### src/rtl/fetch_pkg.sv
// Shared types and constants for the fetch slice: FSM state encoding,
// default reset vector and PC increment, plus a word-align helper.
package fetch_pkg;

    typedef enum logic [1:0] {
        IDLE = 2'd0,
        RUN  = 2'd1,
        HALT = 2'd2
    } fetch_state_e;

    localparam logic [31:0] RESET_VEC_DEF = 32'h0000_0000;
    localparam logic [31:0] PC_INC        = 32'd4;

    // Drop the byte offset so the PC always names a full instruction word.
    function automatic logic [31:0] align_word(input logic [31:0] a);
        return {a[31:2], 2'b00};
    endfunction

endpackage

### src/rtl/fetch_if.sv
// Fetch bus: instruction-memory address/data plus the valid/ready output
// slot towards decode. The fetch unit is the master side.
interface fetch_if #(
    parameter int XLEN = 32
);
    logic [XLEN-1:0] imem_addr_o;
    logic [XLEN-1:0] imem_rdata_i;
    logic            out_valid_o;
    logic            out_ready_i;
    logic [XLEN-1:0] instr_o;
    logic [XLEN-1:0] pc_o;

    modport master (
        output imem_addr_o,
        input  imem_rdata_i,
        output out_valid_o,
        input  out_ready_i,
        output instr_o,
        output pc_o
    );

    modport slave (
        input  imem_addr_o,
        output imem_rdata_i,
        input  out_valid_o,
        output out_ready_i,
        input  instr_o,
        input  pc_o
    );
endinterface

### src/rtl/fetch_next_pc.sv
// Next-PC select: redirect target (word aligned), pc+4, or hold.
// With FETCH_MISALIGN_TRAP_EN defined a misaligned redirect is flagged and
// the PC holds instead of loading the target; otherwise the low bits of the
// target are dropped and misalign is tied low.
module fetch_next_pc
    import fetch_pkg::*;
#(
    parameter int XLEN = 32
) (
    input  logic [XLEN-1:0] pc,
    input  logic            redirect,
    input  logic [XLEN-1:0] redirect_pc,
    input  logic            advance,
    output logic [XLEN-1:0] next_pc,
    output logic            misalign
);

`ifdef FETCH_MISALIGN_TRAP_EN
    assign misalign = redirect & (redirect_pc[1:0] != 2'b00);
`else
    assign misalign = 1'b0;
`endif

    // Redirect beats advance; a trapped redirect leaves the PC where it is.
    always_comb begin
        next_pc = pc;
        if (redirect) begin
            if (!misalign)
                next_pc = align_word(redirect_pc);
        end else if (advance) begin
            next_pc = pc + PC_INC;   // wraps modulo 2^32
        end
    end

endmodule

### src/rtl/fetch_unit.sv
// PC generator and IF/ID output register. Drives imem_addr_o from the PC,
// captures the same-cycle read data with its PC into a single valid/ready
// output slot, and handles redirect, stall and halt.
// Optional feature macro: FETCH_MISALIGN_TRAP_EN (misaligned redirect traps
// into HALT and pulses trap_o instead of being silently aligned).
// Only XLEN = 32 is supported.
module fetch_unit
    import fetch_pkg::*;
#(
    parameter logic [31:0] RESET_VEC = RESET_VEC_DEF,
    parameter int          XLEN      = 32
) (
    input  logic            clk,
    input  logic            rst,          // async, active low
    fetch_if.master         bus,
    input  logic            redirect_i,
    input  logic [XLEN-1:0] redirect_pc_i,
    input  logic            halt_i,
    output logic            halted_o,
    output logic            trap_o
);

    fetch_state_e    state_q, state_d;
    logic [XLEN-1:0] pc_q, pc_d;
    logic            valid_q, valid_d;
    logic [XLEN-1:0] instr_q, pco_q;

    logic            take_redirect;
    logic            load_slot;
    logic            trap_load;
    logic            misalign;
    logic            slot_free;

    assign slot_free = ~valid_q | bus.out_ready_i;

    fetch_next_pc #(.XLEN(XLEN)) u_next_pc (
        .pc          (pc_q),
        .redirect    (take_redirect),
        .redirect_pc (redirect_pc_i),
        .advance     (load_slot),
        .next_pc     (pc_d),
        .misalign    (misalign)
    );

    // State register.
    always_ff @(posedge clk or negedge rst) begin
        if (!rst) state_q <= IDLE;
        else      state_q <= state_d;
    end

    // Next state and slot control. IDLE gives one bubble after reset;
    // redirect outranks halt, halt outranks a new fetch.
    always_comb begin
        state_d       = state_q;
        valid_d       = valid_q;
        take_redirect = 1'b0;
        load_slot     = 1'b0;
        trap_load     = 1'b0;
        case (state_q)
            IDLE: begin
                state_d = RUN;
            end
            RUN: begin
                if (redirect_i) begin
                    take_redirect = 1'b1;
                    valid_d       = 1'b0;   // flush, no refill this cycle
                    if (misalign) begin
                        trap_load = 1'b1;
                        state_d   = HALT;
                    end
                end else if (halt_i) begin
                    state_d = HALT;
                    valid_d = valid_q & ~bus.out_ready_i;
                end else if (slot_free) begin
                    load_slot = 1'b1;
                    valid_d   = 1'b1;
                end
            end
            HALT: begin
                if (redirect_i) begin
                    take_redirect = 1'b1;
                    valid_d       = 1'b0;
                    if (misalign) trap_load = 1'b1;
                    else          state_d   = RUN;
                end else begin
                    // No fetch, but let a pending word drain downstream.
                    valid_d = valid_q & ~bus.out_ready_i;
                end
            end
            default: begin
                state_d = IDLE;
                valid_d = 1'b0;
            end
        endcase
    end

    // PC and output slot; instr/pc_o keep their value when the slot is flushed.
    always_ff @(posedge clk or negedge rst) begin
        if (!rst) begin
            pc_q    <= RESET_VEC;
            valid_q <= 1'b0;
            instr_q <= '0;
            pco_q   <= '0;
        end else begin
            pc_q    <= pc_d;
            valid_q <= valid_d;
            if (load_slot) begin
                instr_q <= bus.imem_rdata_i;
                pco_q   <= pc_q;
            end else if (trap_load) begin
                pco_q   <= redirect_pc_i;   // report the faulting target
            end
        end
    end

`ifdef FETCH_MISALIGN_TRAP_EN
    logic trap_q;

    // One-cycle pulse for each rejected misaligned redirect.
    always_ff @(posedge clk or negedge rst) begin
        if (!rst) trap_q <= 1'b0;
        else      trap_q <= trap_load;
    end

    assign trap_o = trap_q;
`else
    assign trap_o = 1'b0;
`endif

    assign bus.imem_addr_o = pc_q;
    assign bus.out_valid_o = valid_q;
    assign bus.instr_o     = instr_q;
    assign bus.pc_o        = pco_q;
    assign halted_o        = (state_q == HALT);

endmodule

### src/flat_wrapper.sv
// flat-port wrapper written by rule: the top's interface ports become plain ports
module fetch_unit_flat import fetch_pkg::*;
#(
    parameter logic [31:0] RESET_VEC = RESET_VEC_DEF,
    parameter int          XLEN      = 32
)
  (clk, rst, redirect_i, redirect_pc_i, halt_i, halted_o, trap_o, bus_imem_addr_o, bus_imem_rdata_i, bus_out_valid_o, bus_out_ready_i, bus_instr_o, bus_pc_o);
  fetch_if #(.XLEN(XLEN)) bus_i ();
  input  logic clk;
  input  logic rst;
  input  logic redirect_i;
  input  logic [XLEN-1:0] redirect_pc_i;
  input  logic halt_i;
  output logic halted_o;
  output logic trap_o;
  output wire logic [$bits(bus_i.imem_addr_o)-1:0] bus_imem_addr_o;
  input wire logic [$bits(bus_i.imem_rdata_i)-1:0] bus_imem_rdata_i;
  output wire logic [$bits(bus_i.out_valid_o)-1:0] bus_out_valid_o;
  input wire logic [$bits(bus_i.out_ready_i)-1:0] bus_out_ready_i;
  output wire logic [$bits(bus_i.instr_o)-1:0] bus_instr_o;
  output wire logic [$bits(bus_i.pc_o)-1:0] bus_pc_o;
  assign bus_imem_addr_o = bus_i.imem_addr_o;
  assign bus_i.imem_rdata_i = bus_imem_rdata_i;
  assign bus_out_valid_o = bus_i.out_valid_o;
  assign bus_i.out_ready_i = bus_out_ready_i;
  assign bus_instr_o = bus_i.instr_o;
  assign bus_pc_o = bus_i.pc_o;
  fetch_unit #(.RESET_VEC(RESET_VEC), .XLEN(XLEN)) u_core (.clk(clk), .rst(rst), .bus(bus_i), .redirect_i(redirect_i), .redirect_pc_i(redirect_pc_i), .halt_i(halt_i), .halted_o(halted_o), .trap_o(trap_o));
endmodule
### config.mk
export PLATFORM = ihp-sg13g2
export DESIGN_NAME = fetch_unit_flat
export DESIGN_NICKNAME = d
export VERILOG_FILES = /design/src/rtl/fetch_pkg.sv /design/src/rtl/fetch_if.sv /design/src/rtl/fetch_next_pc.sv /design/src/rtl/fetch_unit.sv /design/src/flat_wrapper.sv
export SDC_FILE = /design/constraint.sdc
export NUM_CORES = 1
export LEC_CHECK = 0
export ABC_AREA = 1
export BUFFER_PORTS_ARGS = -buffer_cell sg13g2_buf_4
export CORE_MARGIN = 25
export CORE_UTILIZATION = 53
export DETAILED_ROUTE_END_ITERATION = 6
export PLACE_DENSITY = 0.82
export SETUP_SLACK_MARGIN = 0.05
export SYNTH_ARGS = -nofsm -noshare
export SYNTH_HDL_FRONTEND = slang
export SYNTH_HIERARCHICAL = 1
export SYNTH_SLANG_ARGS = --single-unit
export TNS_END_PERCENT = 30
### constraint.sdc
create_clock -name clk -period 3.4 [get_ports clk]
set_clock_uncertainty 0.05 [all_clocks]
set_input_delay 1.02 -clock clk [delete_from_list [all_inputs] [get_ports clk]]
set_output_delay 1.02 -clock clk [all_outputs]
set_load 0.03 [all_outputs]
== Yosys cells after proc, flatten, opt, wreduce, memory -nomap -nowiden ==
Cells that the tools add are included.
Widths: inputs -> output; s select.

* Register bits after elaboration: 99
* Input port bits: 69
* Output and inout bits: 99
* Word-level logic and storage cells: 40

* Add/sub/neg operators: 1
* Eq/ne operators: 6
* Mux-type cells: 18
* Bitwise logic cells: 5
* Reductions and logical operators: 5

{| class="wikitable"
|+ Operator list
! operator !! count
|-
| $mux 32 || 3
|-
| $add 32x3->32 const B || 1
|-
| $mux 1 || 10
|-
| $mux 2 || 3
|-
| $ne 2x2->1 const B || 3
|-
| $pmux 2 s3 || 1
|-
| $ne 4x3->1 const B || 1
|-
| $not 1->1 || 3
|-
| $pmux 1 s3 || 1
|-
| $reduce_and 3->1 || 1
|-
| $eq 2x1->1 const B || 1
|-
| $eq 2x2->1 const B || 1
|-
| $logic_not 2->1 || 1
|-
| $reduce_and 2->1 || 1
|-
| $reduce_bool 2->1 || 1
|-
| $reduce_or 2->1 || 1
|-
| $and 1x1->1 || 1
|-
| $or 1x1->1 || 1
|}

== Logic depth before layout (Yosys ltp) ==
Gate-level depths: netlist (run 1).

* Word-level depth: 8
* Mapped depth: 19
* Mapped depth without buffers: 16

== Hierarchy ==
The synthesis (run 1) kept the hierarchy.

{| class="wikitable"
|+ Modules (own cells, without submodules)
! module !! instances !! cells an instance !! area an instance (µm²) !! sequential area each (µm²)
|-
| fetch_unit || 1 || 380 || 7553.3 || 4849.9
|-
| fetch_next_pc || 1 || 199 || 1642.0 || 0.0
|}

== Worst setup path before layout (run 1) ==
Ideal clock, no wire load.

* Path kind: input to register
* Start point: input port bus_out_ready_i
* End point: register u_core.pc_q[26], in the netlist u_core/bus.imem_addr_o[26]
* Library setup time: 0.119 ns
* Arrival time: 2.628 ns
* Required time: 3.231 ns
* Setup slack: 0.602 ns
* Stages on the path: 18
* Buffers on the path: 3
* Cell sequence: inv_1 -> nand2_2 -> nand3_1 -> buf_4 -> buf_8 -> buf_4 -> inv_1 -> nand2_2 -> nor2_2 -> nand3_1 -> nor3_2 -> nand4_1 -> nor3_2 -> nand2_2 -> nor2_2 -> nand3_1 -> nand3_1 -> nand2_1

* Word-level cells in the longest chain between the ends: 6

{| class="wikitable"
|+ RTL lines
! item !! line !! RTL
|-
| start, declared || flat_wrapper.sv:19 || <nowiki>input wire logic [$bits(bus_i.out_ready_i)-1:0] bus_out_ready_i;</nowiki>
|-
| $or 1x1->1 || fetch_unit.sv:34 || <nowiki>assign slot_free = ~valid_q | bus.out_ready_i;</nowiki>
|-
| $mux 1 || fetch_unit.sv:74 || <nowiki>end else if (slot_free) begin</nowiki>
|-
| $mux 1 || fetch_unit.sv:71 || <nowiki>end else if (halt_i) begin</nowiki>
|-
| $mux 1 || fetch_unit.sv:64 || <nowiki>if (redirect_i) begin</nowiki>
|-
| $mux 1 || fetch_unit.sv:59 || <nowiki>case (state_q)</nowiki>
|-
| named net u_core.load_slot || fetch_unit.sv:29 || <nowiki>logic load_slot;</nowiki>
|-
| $reduce_bool 2->1 (no line) || -- ||
|-
| end signal, assigned || fetch_unit.sv:105 || <nowiki>pc_q <= pc_d;</nowiki>
|-
| end, declared || fetch_unit.sv:24 || <nowiki>logic [XLEN-1:0] pc_q, pc_d;</nowiki>
|}

The timed path passes the listed nets, and every way through them passes these cells.
A chain may end at the register's enable or synchronous reset.

== Worst setup path in the final report (run 1) ==
* Start point: input port bus_out_ready_i
* End point: register u_core.pc_q[29], in the netlist u_core/bus.imem_addr_o[29]

The elaborated chain is that of the path after synthesis.

==> metrics.txt, run 1 <==
Critical Path AT=2.82 ns; Final Cycle Share=77.96%; maximum VDD drop=4356 uV; CP most frequent cell=nand2_2; Final GP Congestion=0.5697; DRT Pass-1 Iters=4; GRT Resource Usage Total=9.049%; max-cap viol count=0; Slowest cell on crit path=nor3_2; Lkg Pwr=395.6 nW; num ports=168; top cells by area, synth=dfrbpq_1 53%, nand2_1 14%, nand3_1 8.9%, mux2_1 6.3%, inv_1 2.5%; initial antenna violation count=0; Clock transition at path regs=0.04 ns; Pwr Density=441.4 nW/um^2; Slew Limit Fails=0; most common cell after layout, fill and taps aside=nand2_1; Max stage delay on crit path=0.27 ns; required time worst endpoint=3.57 ns; Crit. End Element=register; first-pass GRT wire length=34330 um; Relative slew margins=42.03%; total routed wirelength=22390 um; DIE HEIGHT=181.7 um; Final HPWL DP=17880 um; failing checks=max-fanout violations; synthesized area per cell=15.88 sq um; Starting DRT DRC Count=292; critical path, cell by cell=buf_4 -> inv_1 -> nand2_2 -> nand3_1 -> inv_1 -> nand2_2 -> nor2_2 -> nand3_1 -> nor3_2 -> nand4_1 -> nor3_2 -> nand2_2 -> nor2_2 -> a21oi_1 -> nand2_1 -> nand2_1; CTS tree=built; Net Count, Synth=648; CP Buf/Inv Count=3; Hold WS=0.2469 ns; full die area=33020 sq um; synthesis-to-finish area growth=30.66%; synthesis-stage register bit count=99; ANT cells=0; H-tree depth=4; top-area cell type share of the netlist area=52.74%; GRT overflow=0; RSZ-0062 raised after global routing=false; max frequency=377.3 MHz; count of cell types in the netlist=24; Setup Fix Bufs, Post-CTS=0; placement row count=34; worst hold path class=reg2reg; later-pin clock latency in the skew report=0.34 ns; TritonCTS buffer count=17; Yosys Warn Count=5; buffers added on ports=166; CTS sink count=99; post-CTS sizing=0; vias in the first global route=4778; Post-Syn Instances=579; placed instance area=11550 sq um; largest net degree at the start of global routing=34; Mapped Area=9195 sq um; Hold Fails Final Rpt=0; min cycle time layout=2.651 ns; power consumption=5.303 mW; hold_buf cts=0; CTS root buffer=buf_4; Crit Path Category=in2reg; most frequent cells in the layout=180 x nand2_1, 167 x buf_4, 99 x dfrbpq_1, 90 x nand3_1, 55 x inv_1; CP top delay family=simple AND/OR/NAND/NOR gates; nets=851; Setup Total Neg Slack=0 ns; sequential element share of the synthesized area=52.74%; starting density of the core=54.60%; worst slew pin tran=1.454 ns; drt drc=0; drt wl/cell=28.23 um; max-fanout violation count=1; share of cells above drive strength 1=24.84%; Max Buffers Root-to-Sink=2; run status=finished with violations; core area=16840 sq um; tap cells=0; crit-path max FO=8; post-route design area=12020 sq um; post-route ant nets=0; Die X=181.7 um; Vias=4694; Synth area leader=dfrbpq_1; Finish-stage setup viols=0; Vias/cell=5.919; CP Launch Type=input pin
-- metal layers --
| layer | global-route usage (%) | wire [um] | vias to the layer above |
|---|---|---|---|
| Metal1 | - | - | 2384 |
| Metal2 | 24.12 | 12380 | 2198 |
| Metal3 | 13.30 | 9362 | 112 |
| Metal4 | 0 | 650 | 0 |
| Metal5 | 0 | 0 | - |
-- per-stage QoR --
stage | utilization, % | setup WS, ns | std cells
final | 71.34 | 0.7494 | 793
after global routing | 71.34 | 0.5424 | 793
after CTS | 71.34 | 0.7552 | 793
after detailed placement | 68.60 | 0.3991 | 763
after global placement | 68.60 | 0.5127 | 763
after floorplan | - | 0.6023 | 579
-- cell families after synthesis --
| kind of cell | count (synthesis) | share of synthesized area [%] |
|---|---|---|
| buffers and inverters | 74 | 7.024 |
| muxes | 32 | 6.314 |
| and+or+nand+nor | 328 | 29.01 |
| xor gates and xnor gates | 5 | 0.7893 |
| other | 2 | 0.1579 |
| DFF | 99 | 52.74 |
| AOI/OAI and AO/OA | 39 | 3.966 |
-- registers in the layout, summed over array words and instances (netlist names) --
register	flops
u_core/bus.out_valid_o	1
u_core/bus.instr_o	32
u_core/bus.pc_o	32
u_core/state_q	2
u_core/bus.imem_addr_o	32
-- worst reg2reg max path, stage delays in order, from the launching register on --
cell,delay (ns)
dfrbpq_1,0.23
inv_1,0.08
nor2_1,0.10
nand3_1,0.12
inv_1,0.10
nand2_2,0.09
nor2_2,0.09
nand3_1,0.14
nor3_2,0.18
nand4_1,0.20
nor3_2,0.27
nand2_2,0.13
nor2_2,0.11
a21oi_1,0.09
nand2_1,0.06
nand2_1,0.06
-- Yosys cell counts --
cell type,instances
a21o_1,3
a21oi_1,12
and2_1,1
buf_1,13
buf_2,3
buf_4,9
buf_8,7
dfrbpq_1,99
inv_1,42
mux2_1,32
nand2_1,180
nand2_2,7
nand2b_1,6
nand3_1,90
nand4_1,6
nor2_1,18
nor2_2,3
nor2b_1,5
nor3_1,9
nor3_2,3
o21ai_1,24
tielo,2
xnor2_1,4
xor2_1,1
-- cell type report --
cell class,count,area [sq um]
flip-flops and latches,99,4850
multi-input cells,404,3685
inverters,42,228.6
fillers,773,4826
tie cells,2,14.52
clock inverters,13,70.76
clock buffers,17,391.9
repair buffers,216,2774
-- path summary, 6_finish.rpt --
kind / from / end / slack [ns] / cells after the start
worst max-delay path: bus_out_ready_i / u_core/bus.imem_addr_o[29]$_DFF_PN0_ / 0.75 / 16
worst min-delay path: u_core/bus.imem_addr_o[1]$_DFF_PN0_ / u_core/bus.imem_addr_o[1]$_DFF_PN0_ / 0.25 / 1
worst max register to register: u_core/state_q[0]$_DFFE_PN0P_ / u_core/bus.imem_addr_o[29]$_DFF_PN0_ / 1.21 / 15
worst min register to register: u_core/bus.imem_addr_o[1]$_DFF_PN0_ / u_core/bus.imem_addr_o[1]$_DFF_PN0_ / 0.25 / 1
max in group asynchronous: rst / u_core/bus.instr_o[28]$_DFFE_PN0P_ / 1.75 / 4
min in group asynchronous: rst / u_core/bus.pc_o[17]$_DFFE_PN0P_ / 0.86 / 1
-- power breakdown --
| part | switching [mW] | total [mW] | internal, mW |
|---|---|---|---|
| clock | 0.308 | 0.675 | 0.367 |
| combinational | 1.13 | 2.01 | 0.880 |
| sequential | 0.286 | 2.62 | 2.33 |
| total | 1.73 | 5.30 | 3.58 |
No activity file was read; power rests on OpenSTA's default activity.
==> run 2: changes to the inputs <==
ABC_AREA = 0   (was 1)
PLACE_DENSITY = 0.83   (was 0.82)
clock period = 2.49 ns   (was 3.4 ns; I/O delays follow)
==> metrics.txt, run 2 <==
combinational group share of total power=39.7% (+1.7 points); post-route design area=11790 sq um (-1.9%); Max Buffers Root-to-Sink=2 (unchanged); synthesized area per cell=21.18 sq um (+33%); first-pass GRT wire length=30590 um (-11%); GRT overflow=0 (unchanged); failing checks=max-fanout violations; top cells by area, synth=dfrbpq_1 54%, mux2_1 19%, nand2_1 3.2%, o21ai_1 3.2%, or4_1 3.2%; RSZ-0062 raised after global routing=false; sequential element share of the synthesized area=53.76% (+1.0 points); most frequent cell after synthesis=dfrbpq_1; buffers added on ports=166 (unchanged); Critical R2R Launch=u_core/state_q[0]$_DFFE_PN0P_; Final Cycle Share=79.59%; Vias=3844 (-18%); most frequent cells in the layout=167 x buf_4, 99 x dfrbpq_1, 95 x mux2_1, 44 x buf_1, 40 x nand2_1; hold path startpoint=u_core/bus.imem_addr_o[1]$_DFF_PN0_; CTS tree=built; crit path from=redirect_i; Top FF cell, synth=dfrbpq_1; starting density of the core=54.16% (-0.44 points); placed instance area=11330 sq um (-1.9%); Crit. End Element=register; ANT cells=0 (unchanged); maximum VDD drop=9171 uV (+110%); max-cap viol count=0 (unchanged); CTS root buffer=buf_4; crit-path max FO=8 (unchanged); count of cell types in the netlist=32 (+33%); Hold Fails Final Rpt=0 (unchanged); DIE HEIGHT=180.5 um (-0.69%); R2R cell count=8 (-7); sw power=2.306 mW (+34%); initial antenna violation count=0 (unchanged); later-pin clock latency in the skew report=0.34 ns (about the same); Final GP Congestion=0.5875 (+3.1%); nets=697 (-18%); Mapped Area=9021 sq um (-1.9%); fill count=751 (-2.8%); post-route ant nets=0 (unchanged); post-CTS sizing=0 (unchanged); share of cells above drive strength 1=29.73% (+4.9 points); clock share of power=12.0% (-0.7 points); Net Sw Frac=30.66% (-1.9 points); Yosys Warn Count=5 (unchanged); Synth area leader=dfrbpq_1; hold_buf cts=0 (unchanged); H-tree depth=4 (unchanged); Synth top cells by count=99 x dfrbpq_1, 95 x mux2_1, 40 x nand2_1; max frequency=504.6 MHz; num ports=168 (unchanged); placement row count=34 (unchanged); Relative slew margins=59.53% (+18 points); Clock transition at path regs=0.04 ns (about the same); required time worst endpoint=2.66 ns (-0.91 ns); core area=16660 sq um (-1.1%); worst hold path class=reg2reg; CP Launch Type=input pin; GRT Resource Usage Total=8.310% (-0.74 points); drt drc=0 (unchanged); most common cell after layout, fill and taps aside=buf_4; synthesis-stage register bit count=99 (unchanged); Crit Path Category=in2reg; Setup Total Neg Slack=0 ns (unchanged); Hold WS=0.2438 ns (-0.003064 ns); DRT Pass-1 Iters=4 (unchanged); Vias/cell=6.016 (+1.6%); Slew Limit Fails=0 (unchanged); fin util=70.78% (-0.56 points); wire length on Metal3=9309 um (-0.57%); TritonCTS buffer count=17 (unchanged); routed wl Metal4=460 um (-29%); run status=finished with violations; drt wl/cell=31.28 um (+11%); Pwr Density=637.8 nW/um^2 (+45%); worst slew pin tran=1.015 ns (-0.4388 ns); Finish-stage setup viols=0 (unchanged); Starting DRT DRC Count=265 (-9.2%); cell-internal power=5.214 mW (+46%); CTS sink count=99 (unchanged); Net Count, Synth=495 (-24%); max-fanout violation count=1 (unchanged); tap cells=0 (unchanged); min cycle time layout=1.982 ns; full die area=32570 sq um (-1.4%); Lkg Pwr=403.1 nW (+1.9%); hold depth=1 (unchanged); Die X=180.5 um (-0.69%); Final HPWL DP=16290 um (-8.9%); top-area cell type share of the netlist area=53.76% (+1.0 points); synthesis-to-finish area growth=30.69% (about the same); Post-Syn Instances=426 (-26%); Metal2 WL=10210 um (-18%); Seq pwr share=48.3% (-1.0 points); Setup Fix Bufs, Post-CTS=0 (unchanged); vias in the first global route=4108 (-14%); largest net degree at the start of global routing=33 (-2.9%); Critical Path AT=2.15 ns (-0.67 ns); total routed wirelength=19990 um (-11%)
[run 2: layer usage]
metal | track usage [%] | share of wire [%] | vias up
Metal1 | - | - | 2012
Metal2 | 19.99 | 51 | 1744
Metal3 | 13.80 | 47 | 86
Metal4 | 0.1081 | 2.3 | 2
Metal5 | 0 | 0.040 | -
[run 2: through the flow]
stage                     total power [mW]  instances  setup WS (ns)
after floorplan                      5.375        426         0.3119
after global placement               6.561        609         0.2062
after global routing                 7.906        639         0.3906
final                                7.520        639         0.5083
after detailed placement             6.654        609         0.1626
after CTS                            7.571        639         0.5072
[run 2: cells by family after synthesis]
group           Yosys count  synth area share [%]
mux                      97                 19.55
xor+xnor                 11                 1.770
other cells               2                0.1609
flops                    99                 53.76
compound gates           37                 3.741
buf+inv                  34                 5.229
simple gates            146                 15.79
[run 2: cell type report]
cell class              instances  area (sq um)  share of cell area, %
repair buffers                213          2756                  23.38
clock inverters                13         70.76                 0.6002
inverters                       4         21.77                 0.1847
multi-input cells             291          3685                  31.26
tie cells                       2         14.52                 0.1231
flip-flops and latches         99          4850                  41.14
clock buffers                  17         391.9                  3.324
[run 2: path summary, 6_finish.rpt]
path | end | slack, ns
max | u_core/bus.imem_addr_o[30]$_DFF_PN0_ | 0.51
min | u_core/bus.imem_addr_o[1]$_DFF_PN0_ | 0.24
max reg2reg | u_core/bus.imem_addr_o[30]$_DFF_PN0_ | 0.78
min reg2reg | u_core/bus.imem_addr_o[1]$_DFF_PN0_ | 0.24
max in group asynchronous | u_core/bus.pc_o[19]$_DFFE_PN0P_ | 1.23
min in group asynchronous | u_core/bus.instr_o[12]$_DFFE_PN0P_ | 0.68
[run 2: power groups by stage]
stage	Sequential (mW)	Combinational, mW	Clock (mW)
after floorplan	4.21	1.17	0
after global placement	3.63	2.93	0
after detailed placement	3.66	3.00	0
after CTS	3.65	3.00	0.922
after global routing	3.72	3.19	0.990
final	3.64	2.98	0.903
[run 2: worst max-delay path: stages]
cell	delay (ns)
buf_4	0.07
nor2_2	0.07
nand3b_1	0.11
nand2b_1	0.12
inv_1	0.11
and4_1	0.22
nand4_1	0.23
buf_1	0.19
or4_1	0.24
nand3_1	0.05
==> run 3: changes to the inputs <==
clock period = 1.96 ns   (was 2.49 ns; I/O delays follow)
==> metrics.txt, run 3 (synthesized netlist as in run 2, its figures left out) <==
run status=finished with violations; failing checks=max-fanout violations; synthesis-to-finish area growth=32.12%; initial antenna violation count=0 (unchanged); CTS tree=built; CTS sink count=99 (unchanged); later-pin clock latency in the skew report=0.34 ns (about the same); TritonCTS buffer count=17 (unchanged); min cycle time layout=1.646 ns; share of cells above drive strength 1=30.17% (+0.43 points); placed insts=623 (+2.3%); Sequential cell area=4850 sq um (unchanged); buffers added on ports=166 (unchanged); hold_buf cts=0 (unchanged); Vias/cell=6.011 (about the same); wire length on Metal3=8363 um (-10%); R2R setup slack=0.41 ns (-0.37 ns); ANT cells=0 (unchanged); Crit Path Category=in2reg; first-pass GRT wire length=31100 um (+1.7%); Pwr Density=805.8 nW/um^2 (+26%); fill count=734 (-2.3%); H-tree depth=4 (unchanged); Max Buffers Root-to-Sink=2 (unchanged); Final GP Congestion=0.5316 (-9.5%); RSZ-0062 raised after global routing=false; max-fanout violation count=1 (unchanged); placement row count=34 (unchanged); Max stage delay on crit path=0.21 ns (-0.03 ns); Crit. End Element=register; nets=711 (+2.0%); Starting DRT DRC Count=282 (+6.4%); Lkg Pwr=399.2 nW (-0.97%); routed wl Metal4=468 um (+1.7%); num ports=168 (unchanged); post-route ant nets=0 (unchanged); total routed wirelength=20380 um (+2.0%); Final Cycle Share=83.97%; max-cap viol count=0 (unchanged); drt wl/cell=31.21 um (-0.20%); GRT Resource Usage Total=8.478% (+0.17 points); most frequent cells in the layout=169 x buf_4, 99 x dfrbpq_1, 95 x mux2_1, 52 x buf_1, 40 x nand2_1; footprint of the multi-input gates=3685 sq um (unchanged); worst slew pin tran=0.9616 ns (-0.05315 ns); required time worst endpoint=2.13 ns (-0.53 ns); DRT Pass-1 Iters=4 (unchanged); fin util=71.56% (+0.77 points); Hold WS=0.2413 ns (-0.002534 ns); Hold Fails Final Rpt=0 (unchanged); worst hold path class=reg2reg; starting density of the core=54.16% (unchanged); Die X=180.5 um (unchanged); critical path, cell by cell=buf_4 -> nor2_2 -> nand3b_1 -> nand2b_1 -> inv_4 -> and4_1 -> nand4_1 -> buf_4 -> buf_1 -> or4_1 -> nand3_1; Relative slew margins=61.65% (+2.1 points); GRT overflow=0 (unchanged); Slew Limit Fails=0 (unchanged); Setup Fix Bufs, Post-CTS=0 (unchanged); max frequency=607.6 MHz; full die area=32570 sq um (unchanged); Clock transition at path regs=0.04 ns (about the same); core area=16660 sq um (unchanged); post-route insts no fill=653 (+2.2%); Vias=3925 (+2.1%); post-CTS sizing=0 (unchanged); crit-path max FO=7 (-1); drt drc=0 (unchanged); CTS root buffer=buf_4; Metal2 WL=11550 um (+13%); largest net degree at the start of global routing=33 (unchanged); Final HPWL DP=16810 um (+3.2%); CP most frequent cell=buf_4; Finish-stage setup viols=0 (unchanged); maximum VDD drop=10530 uV (+15%); DIE HEIGHT=180.5 um (unchanged); Slowest cell on crit path=or4_1; most common cell after layout, fill and taps aside=buf_4; tap cells=0 (unchanged); CP Launch Type=input pin; vias in the first global route=4070 (-0.93%); Setup Total Neg Slack=0 ns (unchanged); Critical Path AT=1.82 ns (-0.33 ns)
==> run 3: cell count changes in the layout (fill, tap and decap cells not counted) <==
cell   before  now
buf_1      44   52
buf_2       3    7
buf_4     167  169
inv_1      17   16
inv_4       0    1
==> run 3: path summary, 6_finish.rpt <==
path                                                     startpoint                                    to  cells past startpoint
max in group asynchronous                                       rst    u_core/bus.instr_o[15]$_DFFE_PN0P_                      3
worst min register to register  u_core/bus.imem_addr_o[1]$_DFF_PN0_   u_core/bus.imem_addr_o[1]$_DFF_PN0_                      1
worst max-delay path                                     redirect_i  u_core/bus.imem_addr_o[28]$_DFF_PN0_                     11
worst min-delay path            u_core/bus.imem_addr_o[1]$_DFF_PN0_   u_core/bus.imem_addr_o[1]$_DFF_PN0_                      1
worst max register to register        u_core/state_q[0]$_DFFE_PN0P_  u_core/bus.imem_addr_o[28]$_DFF_PN0_                      9
min in group asynchronous                                       rst       u_core/bus.pc_o[20]$_DFFE_PN0P_                      1
==> run 3: critical path: cells and delay by family <==
kind                   cells  cell delay [ns]
and+or+nand+nor            7             0.87
buffers and inverters      4             0.38
==> run 3: metrics by stage <==
step	instance area (sq um)	setup WS, ns	power (mW)
after floorplan	9092	0.03616	6.846
final	11920	0.3141	9.604
after detailed placement	11460	-0.02767	8.500
after CTS	11920	0.3210	9.659
after global routing	11920	0.2238	10.09
after global placement	11460	0.006604	8.358
==> run 3: power by group <==
part | internal [mW] | switching (mW) | total (mW)
Sequential | 4.08 | 0.557 | 4.64
Combinational | 1.92 | 1.90 | 3.83
Clock | 0.636 | 0.505 | 1.14
Total | 6.64 | 2.97 | 9.60
==> run 3: area by class of cell <==
cell class              count  area share [%]
tie cells                   2          0.1218
inverters                   4          0.2283
clock inverters            13          0.5937
multi-input cells         291           30.92
flip-flops and latches     99           40.69
repair buffers            227           24.16
clock buffers              17           3.288
==> run 3: routing by layer <==
metal | GRT usage, % | part of all wire [%] | vias to the layer above
Metal5 | 0 | 0 | -
Metal4 | 0.2026 | 2.3 | 0
Metal3 | 12.15 | 41 | 93
Metal2 | 22.79 | 57 | 1790
Metal1 | - | - | 2042
